**src/rtl/inst_encoder.sv**
```systemverilog
// Converts field-level instruction requests into 32-bit R/I/J words and writes them to IMEM.
// Optional request checking is enabled by defining ENC_CHECK_EN.
module inst_encoder #(
    parameter int ADDR_W = 10,
    parameter int DEPTH  = 1024
) (
    input  logic              clk,
    input  logic              rst_n,
    input  logic              start,
    input  logic [ADDR_W-1:0] base_addr,
    input  logic              in_valid,
    output logic              in_ready,
    input  logic [2:0]        in_kind,
    input  logic [2:0]        in_alu_op,
    input  logic [4:0]        in_rs,
    input  logic [4:0]        in_rt,
    input  logic [4:0]        in_rd,
    input  logic [25:0]       in_imm,
    output logic              mem_we,
    output logic [ADDR_W-1:0] mem_addr,
    output logic [31:0]       mem_wdata,
    input  logic              mem_ready,
    output logic [ADDR_W:0]   count,
    output logic              full,
    output logic              err
);

    // state   | meaning
    // IDLE    | waiting for a request (in_ready unless full or start)
    // WRITE   | encoded word presented to IMEM until mem_ready
    localparam logic [0:0] S_IDLE  = 1'b0;
    localparam logic [0:0] S_WRITE = 1'b1;

    localparam logic [ADDR_W:0] DEPTH_C = (ADDR_W + 1)'(DEPTH);

    logic [0:0]        state_q, state_d;
    logic [ADDR_W-1:0] addr_q, addr_d;
    logic [ADDR_W:0]   count_q, count_d;
    logic [31:0]       wdata_q, wdata_d;
    logic [5:0]        r_func;
    logic [5:0]        i_op;
    logic [31:0]       enc_word;
    logic              accept;

    always_comb begin
        r_func = 6'b100000;
        i_op   = 6'b001000;
        case (in_alu_op)
            3'b100: begin r_func = 6'b100000; i_op = 6'b001000; end
            3'b101: begin r_func = 6'b100010; i_op = 6'b001000; end
            3'b000: begin r_func = 6'b100100; i_op = 6'b001100; end
            3'b001: begin r_func = 6'b100101; i_op = 6'b001101; end
            3'b010: begin r_func = 6'b100110; i_op = 6'b001110; end
            3'b011: begin r_func = 6'b100111; i_op = 6'b001000; end
            3'b110: begin r_func = 6'b101011; i_op = 6'b001011; end
            3'b111: begin r_func = 6'b000100; i_op = 6'b001000; end
            default: begin r_func = 6'b100000; i_op = 6'b001000; end
        endcase
    end

    always_comb begin
        enc_word = '0;
        case (in_kind)
            3'd0: enc_word = {6'b000000, in_rs, in_rt, in_rd, 5'b00000, r_func};
            3'd1: enc_word = {i_op, in_rs, in_rt, in_imm[15:0]};
            3'd2: enc_word = {6'b100011, in_rs, in_rt, in_imm[15:0]};
            3'd3: enc_word = {6'b101011, in_rs, in_rt, in_imm[15:0]};
            3'd4: enc_word = {6'b000100, in_rs, in_rt, in_imm[15:0]};
            3'd5: enc_word = {6'b000101, in_rs, in_rt, in_imm[15:0]};
            3'd6: enc_word = {6'b000010, in_imm};
            3'd7: enc_word = {6'b000011, in_imm};
            default: enc_word = '0;
        endcase
    end

    assign full     = (count_q == DEPTH_C);
    assign in_ready = (state_q == S_IDLE) && !start && !full;
    assign accept   = in_valid && in_ready;
    assign mem_we   = (state_q == S_WRITE);
    assign mem_addr = addr_q;
    assign mem_wdata = wdata_q;
    assign count    = count_q;

`ifdef ENC_CHECK_EN
    logic err_q, err_d;
    logic req_illegal;

    // sub, nor and sllv have no immediate form
    assign req_illegal = (in_kind == 3'd1) &&
                         ((in_alu_op == 3'b101) || (in_alu_op == 3'b011) || (in_alu_op == 3'b111));
    assign err = err_q;
`else
    assign err = 1'b0;
`endif

    always_comb begin
        state_d = state_q;
        addr_d  = addr_q;
        count_d = count_q;
        wdata_d = wdata_q;
`ifdef ENC_CHECK_EN
        err_d   = err_q;
`endif
        if (start) begin
            state_d = S_IDLE;
            addr_d  = base_addr;
            count_d = '0;
`ifdef ENC_CHECK_EN
            err_d   = 1'b0;
`endif
        end else if (state_q == S_IDLE) begin
            if (accept) begin
`ifdef ENC_CHECK_EN
                if (req_illegal) begin
                    err_d = 1'b1;
                end else begin
                    wdata_d = enc_word;
                    state_d = S_WRITE;
                end
`else
                wdata_d = enc_word;
                state_d = S_WRITE;
`endif
            end
        end else if (mem_ready) begin
            addr_d  = addr_q + 1'b1;
            count_d = count_q + 1'b1;
            state_d = S_IDLE;
        end
    end

    always_ff @(posedge clk or negedge rst_n) begin
        if (!rst_n) begin
            state_q <= S_IDLE;
            addr_q  <= '0;
            count_q <= '0;
            wdata_q <= '0;
`ifdef ENC_CHECK_EN
            err_q   <= 1'b0;
`endif
        end else begin
            state_q <= state_d;
            addr_q  <= addr_d;
            count_q <= count_d;
            wdata_q <= wdata_d;
`ifdef ENC_CHECK_EN
            err_q   <= err_d;
`endif
        end
    end

endmodule
```
**config.mk**
```make
export PLATFORM = asap7
export DESIGN_NAME = inst_encoder
export DESIGN_NICKNAME = d
export VERILOG_FILES = /design/src/rtl/inst_encoder.sv
export SDC_FILE = /design/constraint.sdc
export NUM_CORES = 1
export LEC_CHECK = 0
export BUFFER_PORTS_ARGS = -buffer_cell BUFx2_ASAP7_75t_R
export CORE_ASPECT_RATIO = 1.25
export CORE_MARGIN = 2
export CORE_UTILIZATION = 45
export CORNER = BC
export DETAILED_ROUTE_END_ITERATION = 10
export PLACE_DENSITY = 0.76
export SETUP_SLACK_MARGIN = 50.0
export SKIP_CTS_REPAIR_TIMING = 1
export SYNTH_ARGS = -nofsm -noshare
export SYNTH_HDL_FRONTEND = slang
export SYNTH_SLANG_ARGS = --single-unit
```
**constraint.sdc**
```tcl
# times in ps, capacitances in fF
create_clock -name clk -period 566 [get_ports clk]
set_input_delay 113.2 -clock clk [delete_from_list [all_inputs] [get_ports clk]]
set_output_delay 113.2 -clock clk [all_outputs]
set_load 5 [all_outputs]
```
==> results_dict.tcl, run 1 <==
set metrics [dict create \
    die-area_sq_um 199 \
    portBuffers 116 \
    p_seq_frac 0.396 \
    drt_iter0_markers 80 \
    path_max_fanout 6 \
    setup_viol 0 \
    viasPerCell 6.04 \
    maxSlewViolCount 0 \
    slew_headroom 0.287 \
    async_flop_share 1.00 \
    critPathArrivalTime_ps 222 \
    clkTransAtPathRegs_ps 22 \
    gp_congestion 0.570 \
    synth.cells.most_frequent "INVx1 (64), DFFASRHQNx1 (53), OA21x2 (34)" \
    instances_no_fill 580 \
    route.detailed.drc 0 \
    yosys-top-cells-area "DFFASRHQNx1 (44%), OA21x2 (7.6%), INVx1 (6.1%)" \
    grt_pass1_vias 3365 \
    ys.flop_type "DFFASRHQNx1" \
    synth_most_common_cell "INVx1" \
    num_rows 41 \
    rsz0062_at_grt "false" \
    drive_gt1_frac 0.404 \
    cp_cell_sequence "AND4x1 -> AND5x2 -> AND2x6 -> NOR3x1 -> BUFx2" \
    status "finished clean" \
    die_y_um 15.3 \
    root_buffer "BUFx4" \
    yosys.area.top_type "DFFASRHQNx1" \
    wl_mm 1.06 \
    worst_hold_path_type "flop to flop" \
    pwr_density_cell_mw_per_mm2 6910 \
    cts_num_sinks 53 \
    antenna_cells 0 \
    io_pins 119 \
    vias 3504 \
    cp_slowest_stage_delay_ps 62 \
    worst_setup_path_start_kind "flop" \
    start_util 0.463 \
    max_freq_mhz 2990 \
    slowest_stage "DFFASRHQNx1" \
    drv_cap 0 \
    synth_top_area_frac 0.440 \
    avgRoutedWirePerCell_um 1.83 \
    intPower_mw 0.253 \
    min_period_ps 335 \
    synthesis.area_sq_um 45.7 \
    cts_tree "built" \
    seq_area_frac_synth 0.440 \
    cp_top_family "simple AND/OR/NAND/NOR gates" \
    area_growth_pct 26.9 \
    yosysWarnings 1 \
    core_region_area_sq_um 98.6 \
    grt_max_degree 63 \
    syn-instance-count 339 \
    fin_skew_ps 3.02 \
    gr-total-overflow 0 \
    nets 559 \
    period_share 0.592 \
    ant_nets 0 \
    p_clk_frac 0.231 \
    h-tree-depth 2 \
    ys_ff_latch 53 \
    tns_ps 0 \
    path_buf_inv 1 \
    worstPathRequired_ps 453 \
    worst-slew-pin-transition_ps 228 \
    power_mw 0.401 \
    leakagePower_nw 28.6 \
    p_comb_frac 0.373 \
    syn_avg_cell_area_sq_um 0.135 \
    hold_viol 0 \
    first_pass_iters 4 \
    numCtsBuffers 5 \
    grt_usage 0.0643 \
    grt_pass1_wl_mm 1.67 \
    place_inst 572 \
    irDropWorstVdd_mv 2.24 \
    ys_types 33 \
    worstSetupPathType "flop to primary output" \
    power.switching_mw 0.148 \
    endpoint_kind "primary output" \
    clock_latency_ps 44 \
    p_sw_frac 0.369 \
    post-dp-hpwl_um 834 \
    clk_path_buf_depth 2 \
    die_width_um 13.0 \
]
routing by layer:
metal,track usage,vias to the layer above,wire length (um)
M7,0,-,0
M6,0,0,0
M5,0.0257,0,70
M4,0.0355,65,144
M3,0.125,222,486
M2,0.130,1859,360
M1,-,1358,-
power by group through the flow:
stage	registers (mW)	logic (mW)	clock network [mW]
2_1_floorplan	0.160	0.110	0
3_3_place_gp	0.162	0.149	0
3_5_place_dp	0.162	0.150	0
4_1_cts	0.159	0.151	0.0941
5_1_grt	0.160	0.156	0.0979
6_report	0.159	0.149	0.0928
final cells by class:
type,count,area [sq um]
tie,55,2.41
clock buffer,7,0.977
tap,82,2.39
multi-input combinational,202,20.8
timing repair buffer,116,8.46
sequential,53,20.1
inverter,64,2.80
fill,583,40.6
clock inverter,1,0.0875
cell families after synthesis:
logic type / synth area share
XOR/XNOR: 0.0424
flip-flops: 0.440
other: 0.00191
AO/OA/AOI/OAI: 0.206
buffers and inverters: 0.104
AND/OR/NAND/NOR: 0.206
sequential cells by signal, indices dropped and copies added, names as in the netlist:
name       cells
mem_wdata     31
count         11
mem_addr      10
mem_we         1
worst reg2reg max path, delay by kind of cell (launching register included):
| kind | cells | stage delay (ps) |
|---|---|---|
| AOI/OAI and AO/OA | 3 | 153 |
| DFF | 1 | 62 |
| and+or+nand+nor | 2 | 62 |
per-stage QoR:
step / hold slack (ps) / setup WS, ps / util / area (sq um)
CTS: 39.8 / 231 / 0.588 / 58.0
global placement: 39.2 / 228 / 0.577 / 56.9
finish: 39.3 / 231 / 0.588 / 58.0
global route: 40.9 / 224 / 0.588 / 58.0
floorplan: 38.0 / 294 / - / 48.0
detailed placement: 39.4 / 225 / 0.577 / 56.9
worst paths after layout:
| kind | start | slack, ps | cells past startpoint | end |
|---|---|---|---|---|
| min in group asynchronous | rst_n | 94 | 1 | mem_wdata[23]$_DFFE_PN0P_ |
| worst min register to register | mem_wdata[7]$_DFFE_PN0P_ | 39 | 1 | mem_wdata[7]$_DFFE_PN0P_ |
| max in group asynchronous | rst_n | 429 | 1 | mem_addr[7]$_DFFE_PN0P_ |
| worst max register to register | count[6]$_DFFE_PN0P_ | 275 | 5 | mem_wdata[8]$_DFFE_PN0P_ |
| worst max-delay path | count[6]$_DFFE_PN0P_ | 231 | 5 | in_ready |
| worst min-delay path | mem_wdata[7]$_DFFE_PN0P_ | 39 | 1 | mem_wdata[7]$_DFFE_PN0P_ |
layout by cell type (no fill, tap or decap), types with 5 or more instances in the layout:
| cell type | netlist | layout |
|---|---|---|
| AND2x2 | 17 | 17 |
| AND3x1 | 20 | 20 |
| AO21x1 | 25 | 24 |
| AOI21x1 | 17 | 17 |
| BUFx2 | 7 | 116 |
| BUFx4 | 0 | 5 |
| DFFASRHQNx1 | 53 | 53 |
| INVx1 | 64 | 64 |
| NAND2x1 | 24 | 24 |
| OA21x2 | 34 | 34 |
| OAI21x1 | 6 | 6 |
| OR2x2 | 5 | 5 |
| OR3x1 | 11 | 11 |
| OR4x1 | 9 | 9 |
| TIEHIx1 | 1 | 53 |
| XNOR2x2 | 11 | 11 |
Power figures use the tool's default switching activity.
==> run 2, diff against run 1 <==
- clock period: 566 -> 330 ps (I/O delays scaled with it)
==> run 2 against run 1 <==
  * Clock power is 43% higher
  * Cell area rose by 0.93%
  * Sequential power increased by 71%
  * Largest cell class unchanged
  * Highest routed layer unchanged
==> results_dict.tcl, run 2 (same netlist as run 1, synthesis figures left out) <==
set metrics [dict create \
    die-area_sq_um 199 \
    fin_skew_ps 3.08 \
    viasPerCell 5.99 \
    min_period_ps 272 \
    irDropWorstVdd_mv 3.65 \
    power_mw 0.661 \
    numCtsBuffers 5 \
    status "finished clean" \
    cts_num_sinks 53 \
    antenna_cells 0 \
    wl_m3_um 468 \
    endpoint_kind "primary output" \
    grt_pass1_wl_mm 1.65 \
    max_freq_mhz 3680 \
    drt-m2-wl_um 365 \
    slew_headroom 0.396 \
    highest_layer "M5" \
    worst-slew-pin-transition_ps 193 \
    leakagePower_nw 29.5 \
    gp_congestion 0.565 \
    grt_max_degree 54 \
    clkTransAtPathRegs_ps 22 \
    grt_usage 0.0638 \
    final_cell_mix "BUFx2 (116), INVx1 (64), DFFASRHQNx1 (53), TIEHIx1 (53), OA21x2 (34)" \
    maxSlewViolCount 0 \
    area_growth_pct 28.1 \
    pwr_density_cell_mw_per_mm2 11300 \
    wl_m4_um 140 \
    setup_viol 0 \
    h-tree-depth 2 \
    drive_gt1_frac 0.413 \
    cts_tree "built" \
    period_share 0.824 \
    portBuffers 116 \
    rsz0062_at_grt "false" \
    grt_pass1_vias 3279 \
    worst_hold_path_type "input port to flop" \
    wl_mm 1.05 \
    start_util 0.463 \
    path_max_fanout 4 \
    first_pass_iters 3 \
    ant_nets 0 \
    io_pins 119 \
    drt_iter0_markers 78 \
    avgRoutedWirePerCell_um 1.79 \
    worst_setup_path_start_kind "flop" \
    final_common_cell "BUFx2" \
    post-dp-hpwl_um 845 \
    worstPathRequired_ps 264 \
    vias 3520 \
    root_buffer "BUFx4" \
    die_y_um 15.3 \
    route.detailed.drc 0 \
    num_rows 41 \
    hold_viol 0 \
    clk_path_buf_depth 2 \
    worstSetupPathType "flop to primary output" \
    drv_cap 0 \
    tns_ps 0 \
    core_region_area_sq_um 98.6 \
    critPathArrivalTime_ps 206 \
    largest_reg_flops 31 \
    gr-total-overflow 0 \
    nets 567 \
    holdWs_ps 32.1 \
    clock_latency_ps 44 \
    die_width_um 13.0 \
]
run 2: cell types whose count changed in the layout (fill, tap and decap cells not counted):
cell and delta:
BUFx3 +7, INVx3 +1, BUFx6f +1, BUFx8 +1
BUFx12 -2
run 2: path summary, 6_finish.rpt:
path                                           start                   endpoint  slack (ps)  cells after the start
setup reg to reg                count[8]$_DFFE_PN0P_  mem_wdata[12]$_DFFE_PN0P_          96                      5
hold / removal                              in_valid           mem_we$_DFF_PN0_          32                      2
min in group asynchronous                      rst_n  mem_wdata[19]$_DFFE_PN0P_          44                      1
setup / recovery                count[8]$_DFFE_PN0P_                   in_ready          58                      5
hold reg to reg            mem_wdata[29]$_DFFE_PN0P_  mem_wdata[29]$_DFFE_PN0P_          39                      1
max in group asynchronous                      rst_n    mem_addr[2]$_DFFE_PN0P_         237                      1
run 2: layer usage:
metal  up-vias  global-route usage
M6           0                   0
M3         250               0.121
M2        1830               0.134
M4          65              0.0313
M7           -                   0
M5           0              0.0288
M1        1375                   -
run 2: power breakdown:
part           internal (mW)  leakage (nW)  switching [mW]
clock network         0.0539         0.647          0.0790
registers              0.242          6.19          0.0296
logic                  0.112          22.6           0.145
run 2: area by class of cell:
type                       count  area (sq um)
fill                         573          40.1
multi-input combinational    202          20.8
sequential                    53          20.1
timing repair buffer         124          9.21
inverter                      64          2.80
tie                           55          2.41
tap                           82          2.39
clock buffer                   6         0.685
clock inverter                 2         0.160
run 2: critical path: stages (launching register included):
cell and delay [ps]:
DFFASRHQNx1 51, AND4x1 26, AND5x2 31, AND2x6 18
NOR3x1 12, BUFx2 23
run 2: through the flow:
step,worst slack (ps),utilization,instances,cell area [sq um]
after detailed placement,78.4,0.581,575,57.3
after CTS,43.6,0.589,583,58.1
after floorplan,112,-,392,48.0
final,58.0,0.594,588,58.6
after global routing,50.2,0.594,588,58.6
after global placement,82.5,0.581,575,57.3
==> run 3, diff against run 2 <==
- PLACE_DENSITY: 0.76 -> 0.79
- clock period: 330 -> 250 ps (I/O delays scaled with it)
==> run 3 against run 2 <==
  * Power up 34%
  * Highest routed layer unchanged
  * Utilization grew 1.8 points
  * First-iteration DRC count up 68%
  * Critical endpoint unchanged
  * Worst hold slack lost 16 ps
  * Final cell count increased by 3.1%
  * Global-route usage up 0.33 points
==> results_dict.tcl, run 3 (same netlist as run 1, synthesis figures left out) <==
set metrics [dict create \
    status "finished clean" \
    path_buf_inv 1 \
    wl_m3_um 551 \
    antenna_cells 0 \
    die_width_um 13.0 \
    portBuffers 116 \
    worstSetupPathType "flop to primary output" \
    holdWs_ps 16.1 \
    irDropWorstVdd_mv 5.11 \
    drt_iter0_markers 131 \
    worstRegToRegCells 6 \
    grt.m3_usage 0.133 \
    place_inst 582 \
    cp_top_family "simple AND/OR/NAND/NOR gates" \
    wl_m4_um 139 \
    drt-m2-wl_um 383 \
    nets 585 \
    h-tree-depth 2 \
    cts_tree "built" \
    worstHoldStart "in_valid" \
    die-area_sq_um 199 \
    numCtsBuffers 5 \
    instances_no_fill 606 \
    crit_cells 5 \
    worst_setup_path_start_kind "flop" \
    core_region_area_sq_um 98.6 \
    rsz0062_at_grt "true" \
    drv_cap 0 \
    wl_mm 1.14 \
    pwr_density_cell_mw_per_mm2 14600 \
    period_share 0.962 \
    worstPathRequired_ps 200 \
    viasPerCell 6.11 \
    crit_start "count[8]$_DFFE_PN0P_" \
    post-dp-hpwl_um 890 \
    setup_viol 0 \
    avgRoutedWirePerCell_um 1.88 \
    drive_gt1_frac 0.437 \
    hold_viol 0 \
    min_period_ps 240 \
    final_common_cell "BUFx2" \
    cp_cell_sequence "AND4x1 -> AND5x2 -> AND2x6 -> NOR3x2 -> BUFx6f" \
    final_cell_mix "BUFx2 (114), INVx1 (64), DFFASRHQNx1 (53), TIEHIx1 (53), OA21x2 (34)" \
    worst_hold_path_type "input port to flop" \
    gp_congestion 0.566 \
    grt_pass1_vias 3463 \
    ant_nets 0 \
    area_growth_pct 32.1 \
    cts_num_sinks 53 \
    gr-usage-m2 0.137 \
    clock_latency_ps 44 \
    route.detailed.drc 0 \
    vias 3704 \
    clkTransAtPathRegs_ps 23 \
    slowest_stage "DFFASRHQNx1" \
    grt_max_degree 54 \
    grt_pass1_wl_mm 1.74 \
    maxSlewViolCount 0 \
    critPathArrivalTime_ps 190 \
    leakagePower_nw 31.3 \
    first_pass_iters 4 \
    design_area_sq_um 60.4 \
    fin_skew_ps 3.11 \
    gr-total-overflow 0 \
    die_y_um 15.3 \
    worstHoldPathCells 2 \
    grt_usage 0.0670 \
    clk_path_buf_depth 2 \
    reg2reg_from "count[6]$_DFFE_PN0P_" \
    slew_headroom 0.402 \
    io_pins 119 \
    largest_reg_flops 31 \
    max_freq_mhz 4160 \
    path_max_fanout 3 \
    start_util 0.463 \
    busiest_layer "M2" \
    root_buffer "BUFx4" \
    place_area_sq_um 58.1 \
    endpoint_kind "primary output" \
    num_rows 41 \
    cp_slowest_stage_delay_ps 49 \
    worst-slew-pin-transition_ps 191 \
    grt_util_m4 0.0347 \
]
==> run 3: cell types whose count changed in the layout (fill, tap and decap cells not counted), sizes merged <==
cell  change
BUF      +18
==> run 3: worst paths after layout <==
check                                            end  slack (ps)
min in group asynchronous  mem_wdata[23]$_DFFE_PN0P_          32
max                                         in_ready          10
max in group asynchronous    mem_addr[2]$_DFFE_PN0P_         174
min                                 mem_we$_DFF_PN0_          16
max reg2reg                    count[10]$_DFFE_PN0P_          52
min reg2reg                 mem_wdata[4]$_DFFE_PN0P_          39
==> run 3: area by class of cell <==
| class | instances | area, sq um |
|---|---|---|
| multi-input cells | 202 | 21.0 |
| tie cells | 55 | 2.41 |
| inverters | 64 | 2.80 |
| clock inverters | 2 | 0.175 |
| well taps | 82 | 2.39 |
| fillers | 559 | 38.3 |
| repair buffers | 142 | 11.0 |
| clock buffers | 6 | 0.583 |
| flip-flops and latches | 53 | 20.1 |
==> run 3: report_power, final <==
| part | total, mW | leakage, nW | switching, mW | internal [mW] |
|---|---|---|---|---|
| clock | 0.164 | 0.554 | 0.105 | 0.0592 |
| sequential | 0.357 | 6.19 | 0.0369 | 0.320 |
| combinational | 0.362 | 24.6 | 0.200 | 0.162 |
==> run 3: metrics by stage <==
stage	setup WS, ps	utilization	power (mW)	setup TNS, ps
floorplan	53.1	-	0.611	0
global placement	44.2	0.589	0.709	0
detailed placement	41.1	0.589	0.713	0
CTS	-7.99	0.596	0.874	-7.99
global route	3.35	0.612	0.915	0
finish	9.59	0.612	0.882	0
==> run 3: worst reg2reg max path: stages, from the launching register on <==
cell,delay [ps]
DFFASRHQNx1,48
BUFx3,22
OR2x4,26
OR3x1,23
OR5x1,34
XNOR2x2,21
AND2x2,14
==> run 3: layer usage <==
layer	share of wire	vias to the layer above
M7	0	-
M6	0	0
M5	0.056	0
M4	0.12	62
M3	0.48	254
M2	0.34	1978
M1	-	1410
